--- config.mk ---
export PLATFORM = asap7
export DESIGN_NAME = digit_scan_scheduler
export DESIGN_NICKNAME = d
export VERILOG_FILES = /design/src/rtl/digit_scan_scheduler.sv
export SDC_FILE = /design/constraint.sdc
export NUM_CORES = 1
export LEC_CHECK = 0
export ABC_AREA = 0
export BUFFER_PORTS_ARGS = -buffer_cell BUFx2_ASAP7_75t_R
export CAP_MARGIN = 20
export CORE_MARGIN = 0.75
export CORE_UTILIZATION = 55
export CORNER = TC
export CTS_CLUSTER_DIAMETER = 15
export CTS_CLUSTER_SIZE = 30
export DETAILED_ROUTE_END_ITERATION = 6
export PLACE_DENSITY = 0.81
export SETUP_SLACK_MARGIN = 50.0
export SYNTH_ARGS = -nofsm -noshare
export SYNTH_HDL_FRONTEND = slang
export SYNTH_SLANG_ARGS = --single-unit
--- constraint.sdc ---
# times in ps, capacitances in fF
create_clock -name clk_in -period 395 [get_ports clk_in]
set_input_delay 39.5 -clock clk_in [delete_from_list [all_inputs] [get_ports clk_in]]
set_output_delay 39.5 -clock clk_in [all_outputs]
set_load 2 [all_outputs]
--- src/rtl/digit_scan_scheduler.sv ---
// Eight-digit multiplexed display scan: one shared BCD decoder, fixed round-robin slots,
// a dead-time guard before each anode turns on, and per-frame snapshotting of the inputs.
module digit_scan_scheduler #(
   parameter int GUARD_CYCLES = 4
) (
   input  logic        clk_in,
   input  logic        reset,
   input  logic        tick,
   input  logic [31:0] digits,
   input  logic [7:0]  digit_en,
   input  logic        blank_lz,
   output logic [7:0]  AN,
   output logic [3:0]  bcd_out,
   output logic [2:0]  digit_idx,
   output logic        frame_done
);

   localparam int CNT_W = (GUARD_CYCLES > 1) ? $clog2(GUARD_CYCLES) : 1;
   localparam logic [CNT_W-1:0] CNT_LAST = CNT_W'((GUARD_CYCLES > 0) ? GUARD_CYCLES - 1 : 0);

   typedef enum logic [1:0] {IDLE, GUARD, ON} state_t;

   state_t           state;
   state_t           state_nxt;
   logic [CNT_W-1:0] guard_cnt;
   logic [31:0]      snap_digits;
   logic [7:0]       snap_en;
   logic             snap_blz;

   logic             advance;
   logic [2:0]       idx_nxt;
   logic             load_snap;
   logic             guard_done;
   logic [7:0]       zero_from;
   logic [7:0]       visible;

   // Ticks are only honoured in IDLE and ON; GUARD drops them.
   assign advance    = tick && ((state == IDLE) || (state == ON));
   assign idx_nxt    = (state == IDLE) ? 3'd0 : digit_idx + 3'd1;
   assign load_snap  = advance && (idx_nxt == 3'd0);
   assign guard_done = (state == GUARD) && (guard_cnt == CNT_LAST);

   always_ff @(posedge clk_in) begin
      if (reset) begin
         state <= IDLE;
      end else begin
         state <= state_nxt;
      end
   end

   always_comb begin
      state_nxt = state;
      case (state)
         IDLE, ON: begin
            if (tick) begin
               state_nxt = (GUARD_CYCLES == 0) ? ON : GUARD;
            end
         end
         GUARD: begin
            if (guard_done) begin
               state_nxt = ON;
            end
         end
         default: state_nxt = IDLE;
      endcase
   end

   always_ff @(posedge clk_in) begin
      if (reset) begin
         digit_idx   <= 3'd0;
         bcd_out     <= 4'h0;
         frame_done  <= 1'b0;
         guard_cnt   <= '0;
         snap_digits <= 32'h0;
         snap_en     <= 8'h0;
         snap_blz    <= 1'b0;
      end else begin
         frame_done <= advance && (state == ON) && (digit_idx == 3'd7);
         if (advance) begin
            digit_idx <= idx_nxt;
            guard_cnt <= '0;
            // Slot 0 shows the freshly captured value, not the stale snapshot.
            bcd_out   <= load_snap ? digits[{idx_nxt, 2'b00} +: 4]
                                   : snap_digits[{idx_nxt, 2'b00} +: 4];
         end else if ((state == GUARD) && !guard_done) begin
            guard_cnt <= guard_cnt + 1'b1;
         end
         if (load_snap) begin
            snap_digits <= digits;
            snap_en     <= digit_en;
            snap_blz    <= blank_lz;
         end
      end
   end

   // zero_from[i] is set when snapshot nibbles i..7 are all zero.
   always_comb begin
      logic above;
      above     = 1'b1;
      zero_from = 8'h00;
      visible   = 8'h00;
      for (int i = 7; i >= 0; i--) begin
         above        = above && (snap_digits[4*i +: 4] == 4'h0);
         zero_from[i] = above;
      end
      for (int i = 0; i < 8; i++) begin
         visible[i] = snap_en[i] && !(snap_blz && (i != 0) && zero_from[i]);
      end
   end

   always_comb begin
      AN = 8'hFF;
      if ((state == ON) && visible[digit_idx]) begin
         AN[digit_idx] = 1'b0;
      end
   end

endmodule

==> qor.txt, run 1 <==
======================================================================================
Run status                                                                complete, no violations
Post-Syn Nets                                                                      333
Static Leak                                                                    39.8 nW
Overall die area                                                              94.8 µm²
Congestion Overflow GR                                                               0
Number of buffers between clock root and the deepest sink                            2
Syn-to-layout area delta                                                         18.9%
Relative slew margins                                                            74.4%
M2 Routed Length                                                                279 µm
Post-synthesis cell type count                                                      27
Post-detail-place hpwl                                                          507 µm
Count of buffers inserted at the top-level ports                                    59
Final critical path time including I/O delays and setup                         379 ps
Period utilization                                                               96.0%
Overall routed net length                                                       734 µm
Via count of the first global-routing pass                                       2,726
Die height                                                                     9.74 µm
TritonCTS clock tree                                                              done
Placeable core area                                                           66.5 µm²
Wire length of the first global-routing pass                                   1160 µm
Chip Width                                                                     9.74 µm
Share of total power in sequential cells                                         49.8%
Synth area leader                                                             DFFHQNx1
Share of flip-flops with an asynchronous set or reset                               0%
Yosys reg bits                                                                      49
Critical Path Sink Type                                                     output pin
Main area contributors after synthesis                                    DFFHQNx1 (38%), OA211x2 (17%), NAND2x1 (12%)
Internal cell power                                                             254 µW
Unrepaired setup endpoints after global routing                                    yes
Cell count after synthesis                                                         289
Number of nets in the layout                                                       404
Worst min-delay path class                                                   in -> reg
Achievable clock frequency                                                    2.64 GHz
Depth of the CTS H-tree                                                              2
Required @ worst endpoint                                                       356 ps
Number of hold-slack violations in the final timing report                           0
Total power after layout                                                        359 µW
Crit-path leading delay family                                            simple AND/OR/NAND/NOR gates
Top Ports                                                                           60
Pwr dens                                                                   8100 mW/mm²
DRC violation total after the first TritonRoute iteration                           95
Final slew viol count                                                                0
Num CTS Buffers                                                                      5
Number of non-filler instances in the completed layout                             421
Maximum number of pins on one net before global-route repair                        75
Wire length on M3                                                               354 µm
Total number of vias                                                             2,933
Last weighted congestion value of the routability-driven placer                  0.590
Worst Path Class, Setup                                                     reg -> out
Biggest fanout along the worst timing path                                           6
Placed cell count                                                                  394
Post-Route Setup TNS                                                              0 ps
Cell with the largest stage delay on the worst path                           DFFHQNx1
Max-Cap Viols                                                                        0
Worst-Margin Slew                                                              82.0 ps
Max stage delay on crit path                                                     67 ps
Clock Sinks                                                                         49
N_diodes                                                                             0
DR vias/cell                                                                      6.97
Later-pin clock latency in the skew report                                       58 ps
Worst clock skew on the final layout                                           5.89 ps
Count of buffering cells on the critical path with inverters included                1
Clock root buffer                                                                BUFx2
Most used cell along the critical path                                          AND4x1
Synth Area per Inst                                                          0.129 µm²
Initial Utilization                                                              56.1%
Register area share after synthesis                                              38.3%
DRT Pass-1 Iters                                                                     4
Net switching share of the total power                                           29.4%
Number of cell rows                                                                 30
Clock Power Share                                                                22.0%
Top-area cell type share of the netlist area                                     38.3%
GRT Total Usage                                                                  9.23%
Fraction of layout instances using a drive strength above 1                      47.4%
Total DRC errors in the routed layout                                                0
Leading post-synthesis cells by instance count                            NAND2x1 (53), OA211x2 (53), DFFHQNx1 (49)
Prevailing post-synth register cell                                           DFFHQNx1
Cell chain of the critical path                                           AND4x1 -> AND4x2 -> OR5x1 -> AND4x1 -> AO21x2 -> OR3x1 -> BUFx2
Combinational Power Share                                                        28.2%
Critical path startpoint category                                             register
Worst-case vdd ir drop                                                         2.00 mV
Warning count from the yosys run                                                     1
Clock slew at the register clock pins of the worst setup and hold paths          44 ps
Switching component of the power                                                105 µW
Routed wire per std cell                                                       1.74 µm
Setup violations, final                                                              0
Post-route ant nets                                                                  0
Arrival time reported for the critical path endpoint                            340 ps
Mapped Area                                                                   37.3 µm²
M4 WL post-DR                                                                    71 µm
======================================================================================
## repair_timing
action                                 CTS  global route
resized for setup                       10             6
gates cloned                             0             1
hold buffers                             1             0
pin swaps                               13            10
setup buffers                           13             4
setup endpoints to repair                8            35
endpoints found under the hold margin    2             0
## sequential cells by signal, indices dropped and copies added (netlist names)
register / count
bcd_out: 4
snap_en: 8
snap_digits: 28
state: 2
guard_cnt: 2
snap_blz: 1
digit_idx: 3
frame_done: 1
## area by class of cell
class                           count  area [µm²]
Sequential cell                    49        14.3
Tap cell                           60        1.75
Inverter                           27        1.22
Timing Repair Buffer               85        6.94
Fill cell                         378        22.1
Multi-Input combinational cell    192        19.3
Clock buffer                        8       0.802
## cells in the final DEF (no fill, tap or decap), types with 8 or more instances in the layout
cell type  count
AND3x1         8
DFFHQNx1      47
INVx1         25
BUFx3         28
OR3x1         15
OA211x2       53
AND4x1         8
BUFx2         58
NAND2x1       52
AO21x1        10
## metrics by stage
step / hold WS, ps / util [%] / area (µm²) / worst slack (ps)
after CTS: 4.72 / 65.7 / 43.7 / 18.5
after global routing: 0.719 / 66.8 / 44.4 / 5.70
after global placement: 61.1 / 62.4 / 41.5 / 55.8
after floorplan: 34.2 / - / 37.3 / 92.7
after detailed placement: 61.3 / 62.4 / 41.5 / 57.1
final: 5.76 / 66.8 / 44.4 / 15.8
## final timing paths
kind / start / endpoint / slack, ps / cells after the start
hold reg to reg: bcd_out[3] / bcd_out[3] / 64 / 2
setup / recovery: snap_digits[31] / AN[4] / 16 / 7
setup reg to reg: digit_idx[2] / snap_digits[5] / 56 / 8
hold / removal: digits[9] / snap_digits[9] / 6 / 2
## cell families (layout without fill, tap and decap cells)
family                    Yosys count  after routing  synth area share (%)
xor gates and xnor gates            1              1                 0.430
and+or+nand+nor                   113            113                  27.5
DFF                                49             49                  38.3
AOI/OAI and AO/OA                  78             78                  23.7
buffers and inverters              48            120                  10.1
## power groups by stage
stage	Sequential (mW)	Combinational [mW]	Clock, mW
5_1_grt	0.180	0.106	0.0836
3_5_place_dp	0.187	0.0897	0
2_1_floorplan	0.184	0.0835	0
4_1_cts	0.179	0.0969	0.0798
3_3_place_gp	0.187	0.0886	0
6_report	0.179	0.101	0.0790
## metal layers
metal / global-route usage (%) / share of wire [%] / up-vias
M1: - / - / 1170
M6: 0 / 0 / 0
M5: 3.00 / 3.8 / 0
M2: 20.4 / 38 / 1509
M7: 0 / 0 / -
M3: 18.5 / 48 / 220
M4: 2.87 / 9.7 / 34
No activity file was read; power rests on OpenSTA's default activity.
==> run 2: changes to the inputs <==
--- a/config.mk
+++ b/config.mk
@@ -5,12 +5,12 @@
 export SDC_FILE = /design/constraint.sdc
 export NUM_CORES = 1
 export LEC_CHECK = 0
-export ABC_AREA = 0
 export BUFFER_PORTS_ARGS = -buffer_cell BUFx2_ASAP7_75t_R
 export CAP_MARGIN = 20
 export CORE_MARGIN = 0.75
 export CORE_UTILIZATION = 55
 export CORNER = TC
+export CTS_BUF_LIST = BUFx16f_ASAP7_75t_R
 export CTS_CLUSTER_DIAMETER = 15
 export CTS_CLUSTER_SIZE = 30
 export DETAILED_ROUTE_END_ITERATION = 6
==> qor.txt, run 2 (synthesis gave the netlist of run 1 again) <==
======================================================================================
Final slew viol count                                                                0   unchanged
Num CTS Buffers                                                                      5   unchanged
Internal cell power                                                             313 µW   +23%
Count of buffers inserted at the top-level ports                                    59   unchanged
Filler Cells Inserted                                                              366   -3.2%
Setup violations, final                                                              0   unchanged
Overall routed net length                                                       737 µm   +0.41%
N_diodes                                                                             0   unchanged
Depth of the CTS H-tree                                                              2   unchanged
Switching component of the power                                                115 µW   +9.3%
Congestion Overflow GR                                                               0   unchanged
Clock Sinks                                                                         49   unchanged
Worst min-delay path class                                                   in -> reg
Initial Utilization                                                              56.1%   unchanged
Overall die area                                                              94.8 µm²   unchanged
Clock Power Share                                                                34.0%   +12 points
Setup slack of the worst register-to-register path                               59 ps   +3 ps
Relative slew margins                                                            68.4%   -5.9 points
Number of cell rows                                                                 30   unchanged
Clock root buffer                                                              BUFx16f
Clock slew at the register clock pins of the worst setup and hold paths          12 ps   -32 ps
Hold Path Origin                                                                 reset
Final std cell area, no fill                                                  45.2 µm²   +1.8%
Area taken by flip-flops and latches                                          14.3 µm²   unchanged
Number of buffers between clock root and the deepest sink                            2   unchanged
Number of hold-slack violations in the final timing report                           0   unchanged
Arrival time reported for the critical path endpoint                            315 ps   -25 ps
Post-route ant nets                                                                  0   unchanged
Unrepaired setup endpoints after global routing                                    yes
Worst-case vdd ir drop                                                         2.51 mV   +26%
Worst Path Class, Setup                                                     reg -> out
Total number of vias                                                             2,917   -0.55%
Routed wire per std cell                                                       1.75 µm   +0.41%
Length in cells of the worst reg-to-reg path                                         8   unchanged
Endpoint of the worst hold-timing path                                        state[0]
Static Leak                                                                    41.2 nW   +3.7%
Pwr dens                                                                   9490 mW/mm²   +17%
Area of the multi-input gates                                                 19.3 µm²   -0.30%
Critical Path Sink Type                                                     output pin
Period utilization                                                               89.6%   -6.4 points
Total DRC errors in the routed layout                                                0   unchanged
Required @ worst endpoint                                                       356 ps   about the same
DR vias/cell                                                                      6.93   -0.55%
Fraction of layout instances using a drive strength above 1                      47.1%   -0.28 points
Placement-stage worst setup slack                                              57.1 ps   unchanged
Via count of the first global-routing pass                                       2,830   +3.8%
Share of total power in sequential cells                                         42.4%   -7.4 points
Hold Path Depth                                                                      2   unchanged
Biggest fanout along the worst timing path                                           6   unchanged
Most frequent cells in the layout                                         NAND2x1 (53), OA211x2 (53), BUFx2 (52)
Post-Route Setup TNS                                                              0 ps   unchanged
Worst flop-to-flop path startpoint                                        digit_idx[2]
Critical path startpoint category                                             register
Later-pin clock latency in the skew report                                       41 ps   -17 ps
DRT Pass-1 Iters                                                                     4   unchanged
Number of flip-flops in the largest register                                        28   unchanged
Combinational Power Share                                                        23.6%   -4.6 points
Wire length of the first global-routing pass                                   1200 µm   +3.3%
Placeable core area                                                           66.5 µm²   unchanged
TritonCTS clock tree                                                              done
Max-Cap Viols                                                                        0   unchanged
Post-layout worst setup margin                                                 40.9 ps   +25.1 ps
Most flops, register                                                       snap_digits
GRT Total Usage                                                                  9.59%   +0.36 points
Maximum number of pins on one net before global-route repair                        75   unchanged
Top Ports                                                                           60   unchanged
Achievable clock frequency                                                    2.82 GHz   +7.1%
Chip Width                                                                     9.74 µm   unchanged
Die height                                                                     9.74 µm   unchanged
Run status                                                                complete, no violations
Dpl cell area                                                                 41.5 µm²   unchanged
Final critical path time including I/O delays and setup                         354 ps   -25.1 ps
Number of nets in the layout                                                       404   unchanged
Worst clock skew on the final layout                                           2.65 ps   -3.24 ps
Hold slack final                                                               17.6 ps   +11.9 ps
DRC violation total after the first TritonRoute iteration                           63   -34%
Last weighted congestion value of the routability-driven placer                  0.590   unchanged
Post-detail-place hpwl                                                          507 µm   unchanged
Worst-Margin Slew                                                               101 ps   +19.0 ps
Reg-to-reg critical path endpoint                                         snap_digits[16]
Syn-to-layout area delta                                                         21.1%
Biggest regs                                                              snap_digits x28, snap_en x8, bcd_out x4
Hold-fix buffers, CTS                                                                0   -1
Net switching share of the total power                                           26.9%   -2.5 points
======================================================================================
-- run 2: cell count changes in the layout (fill, tap and decap cells not counted), sizes merged --
cell,delta
INV,+3
BUF,-3
-- run 2: timing repair --
item,in CTS,in global routing
resized for setup,9,3
pin swaps,12,6
setup endpoints to repair,8,15
setup buffers,18,1
-- run 2: final cells by class --
type | instances | share of cell area, %
sequential | 49 | 31.7
tap | 60 | 3.87
timing repair buffer | 85 | 15.1
clock inverter | 3 | 0.387
multi-input combinational | 192 | 42.7
inverter | 27 | 2.71
clock buffer | 5 | 3.55
-- run 2: worst max-delay path by stage --
stage                                from     to  slack (ps)  depth (start not counted)
after detailed placement     digit_idx[1]  AN[5]          57                          7
after CTS                    digit_idx[2]  AN[6]          44                          7
after floorplan              digit_idx[2]  AN[5]          93                          7
final                     snap_digits[31]  AN[4]          41                          7
after global routing         digit_idx[2]  AN[5]          34                          7
after global placement       digit_idx[1]  AN[5]          56                          7
-- run 2: metal layers --
layer	GRT usage, %	wire length [µm]	vias up
M7	0	0	-
M6	0	0	0
M5	3.97	37	0
M4	2.95	69	41
M3	19.1	351	190
M2	20.6	279	1516
M1	-	-	1170
-- run 2: critical path, cell delays in order (launching register included) --
cell and delay, ps:
DFFHQNx1 59, AND4x1 39, AND4x2 44, OR5x1 24, AND4x1 34, AO21x2 31
OR3x1 20, BUFx2 21
-- run 2: power by group through the flow --
stage	clock network [mW]	registers, mW	logic [mW]
floorplan	0	0.184	0.0835
global placement	0	0.187	0.0886
detailed placement	0	0.187	0.0897
CTS	0.146	0.182	0.100
global route	0.151	0.182	0.106
finish	0.146	0.182	0.101
-- run 2: through the flow --
stage / power (mW) / util (%) / cells
floorplan: 0.268 / - / 289
CTS: 0.428 / 67.7 / 420
detailed placement: 0.277 / 62.4 / 394
global route: 0.439 / 68.0 / 421
global placement: 0.276 / 62.4 / 394
finish: 0.429 / 68.0 / 421
==> run 3: changes to the inputs <==
--- a/config.mk
+++ b/config.mk
@@ -15,7 +15,7 @@
 export CTS_CLUSTER_SIZE = 30
 export DETAILED_ROUTE_END_ITERATION = 6
 export PLACE_DENSITY = 0.81
-export SETUP_SLACK_MARGIN = 50.0
+export SETUP_SLACK_MARGIN = 40.0
 export SYNTH_ARGS = -nofsm -noshare
 export SYNTH_HDL_FRONTEND = slang
 export SYNTH_SLANG_ARGS = --single-unit
==> qor.txt, run 3 (synthesis gave the netlist of run 1 again) <==
======================================================================================
Clock root buffer                                                              BUFx16f
Max stage delay on crit path                                                     59 ps   about the same
Initial Utilization                                                              56.1%   unchanged
Setup violations, final                                                              0   unchanged
Worst-case vdd ir drop                                                         2.53 mV   +0.66%
Endpoint of the worst hold-timing path                                        state[0]
DRC violation total after the first TritonRoute iteration                           67   +6.3%
Number of buffers between clock root and the deepest sink                            2   unchanged
Run status                                                                complete, no violations
Post-Route Setup TNS                                                              0 ps   unchanged
Syn-to-layout area delta                                                         20.2%
Worst flop-to-flop path startpoint                                        digit_idx[1]
GR M4 Demand/Resource                                                            2.66%   -0.30 points
Pwr dens                                                                   9520 mW/mm²   +0.34%
Later-pin clock latency in the skew report                                       41 ps   about the same
Worst min-delay path class                                                   in -> reg
Last weighted congestion value of the routability-driven placer                  0.590   unchanged
Dpl cell area                                                                 41.5 µm²   unchanged
Chip Width                                                                     9.74 µm   unchanged
Top Ports                                                                           60   unchanged
Setup slack of the worst register-to-register path                               52 ps   -6 ps
Number of hold-slack violations in the final timing report                           0   unchanged
Reg-to-reg critical path endpoint                                         snap_digits[16]
Clock Sinks                                                                         49   unchanged
Critical Path Sink Type                                                     output pin
Depth of the CTS H-tree                                                              2   unchanged
Maximum number of pins on one net before global-route repair                        75   unchanged
M2 GRT Util                                                                      20.3%   -0.23 points
Overall die area                                                              94.8 µm²   unchanged
Relative slew margins                                                            62.3%   -6.1 points
Critical path startpoint category                                             register
Biggest fanout along the worst timing path                                           6   unchanged
GRT Total Usage                                                                  9.34%   -0.25 points
Worst-Margin Slew                                                               121 ps   +19.5 ps
Unrepaired setup endpoints after global routing                                    yes
Via count of the first global-routing pass                                       2,750   -2.8%
Most flops, register                                                       snap_digits
Routed wire per std cell                                                       1.73 µm   -0.92%
Biggest regs                                                              snap_digits x28, snap_en x8, bcd_out x4
Required @ worst endpoint                                                       356 ps   about the same
Arrival time reported for the critical path endpoint                            317 ps   +2 ps
Number of non-filler instances in the completed layout                             418   -0.71%
Count of buffers inserted at the top-level ports                                    59   unchanged
Final critical path time including I/O delays and setup                         356 ps   +2.38 ps
Overall routed net length                                                       725 µm   -1.6%
Clock slew at the register clock pins of the worst setup and hold paths          12 ps   about the same
Number of nets in the layout                                                       401   -0.74%
Total DRC errors in the routed layout                                                0   unchanged
DR vias/cell                                                                      7.04   +1.5%
Static Leak                                                                    40.5 nW   -1.7%
Hold Path Origin                                                                 reset
M3 usage in global routing                                                       18.9%   -0.16 points
Post-detail-place hpwl                                                          507 µm   unchanged
Most frequent cells in the layout                                         BUFx2 (55), NAND2x1 (53), OA211x2 (53)
Achievable clock frequency                                                    2.81 GHz   -0.67%
Max-Cap Viols                                                                        0   unchanged
Period utilization                                                               90.2%   +0.60 points
Most used cell along the critical path                                          AND4x1
Number of flip-flops in the largest register                                        28   unchanged
DRT Pass-1 Iters                                                                     4   unchanged
N_diodes                                                                             0   unchanged
Congestion Overflow GR                                                               0   unchanged
Placeable core area                                                           66.5 µm²   unchanged
Die height                                                                     9.74 µm   unchanged
Cell chain of the critical path                                           AND4x1 -> AND4x2 -> OR5x1 -> AND4x1 -> AO21x2 -> OR2x2 -> BUFx2
Cell with the largest stage delay on the worst path                           DFFHQNx1
Hold-fix buffers, CTS                                                                0   unchanged
Num CTS Buffers                                                                      5   unchanged
Hold Path Depth                                                                      2   unchanged
Wire length of the first global-routing pass                                   1170 µm   -2.5%
Worst Path Class, Setup                                                     reg -> out
TritonCTS clock tree                                                              done
Post-route ant nets                                                                  0   unchanged
Total number of vias                                                             2,941   +0.82%
Length in cells of the worst reg-to-reg path                                         9   +1
Busiest layer in global routing                                                     M2
Number of cell rows                                                                 30   unchanged
Final std cell area, no fill                                                  44.8 µm²   -0.74%
Worst clock skew on the final layout                                           2.57 ps   -0.0834 ps
Most common cell after layout, fill and taps aside                               BUFx2
Layout Utilization                                                               67.5%   -0.50 points
Fraction of layout instances using a drive strength above 1                      46.6%   -0.44 points
Final slew viol count                                                                0   unchanged
Placed cell count                                                                  394   unchanged
======================================================================================
run 3: final cells by class:
type,count,area (µm²)
Fill cell,366,21.6
Multi-Input combinational cell,192,19.3
Sequential cell,49,14.3
Timing Repair Buffer,82,6.49
Tap cell,60,1.75
Clock buffer,5,1.60
Inverter,27,1.22
Clock inverter,3,0.175
run 3: critical path: cells and delay by family (launching register included):
kind / cells / cell delay, ps
DFF: 1 / 59
and+or+nand+nor: 5 / 165
AOI/OAI and AO/OA: 1 / 31
buffers and inverters: 1 / 20
run 3: per-layer routing:
metal / up-vias / routed length [µm]
M6: 0 / 0
M5: 0 / 31
M3: 220 / 349
M2: 1517 / 278
M7: - / 0
M1: 1164 / -
M4: 40 / 66
run 3: worst max path at each step:
stage               startpoint  slack (ps)  endpoint  depth (start not counted)
2_1_floorplan     digit_idx[2]          93     AN[5]                          7
3_3_place_gp      digit_idx[1]          56     AN[5]                          7
3_5_place_dp      digit_idx[1]          57     AN[5]                          7
4_1_cts           digit_idx[1]          41     AN[6]                          7
5_1_grt           digit_idx[1]          32     AN[6]                          7
6_report       snap_digits[31]          39     AN[7]                          7
run 3: timing repair:
action	in CTS	in global routing
setup buffers	10	6
endpoints found under the hold margin	0	0
setup endpoints to repair	8	8
pin swaps	6	5
gates resized for setup	6	2
run 3: per-stage QoR:
stage / total power [mW] / hold slack, ps / worst slack [ps]
finish: 0.427 / 17.8 / 38.5
global route: 0.437 / 18.4 / 31.6
CTS: 0.424 / 17.6 / 40.6
detailed placement: 0.277 / 61.3 / 57.1
global placement: 0.276 / 61.1 / 55.8
floorplan: 0.268 / 34.2 / 92.7
run 3: report_power, final:
part / switching, mW / total, mW / internal [mW] / leakage (nW)
sequential: 0.0125 / 0.182 / 0.170 / 11.1
combinational: 0.0461 / 0.0991 / 0.0530 / 26.7
clock: 0.0561 / 0.145 / 0.0894 / 2.71
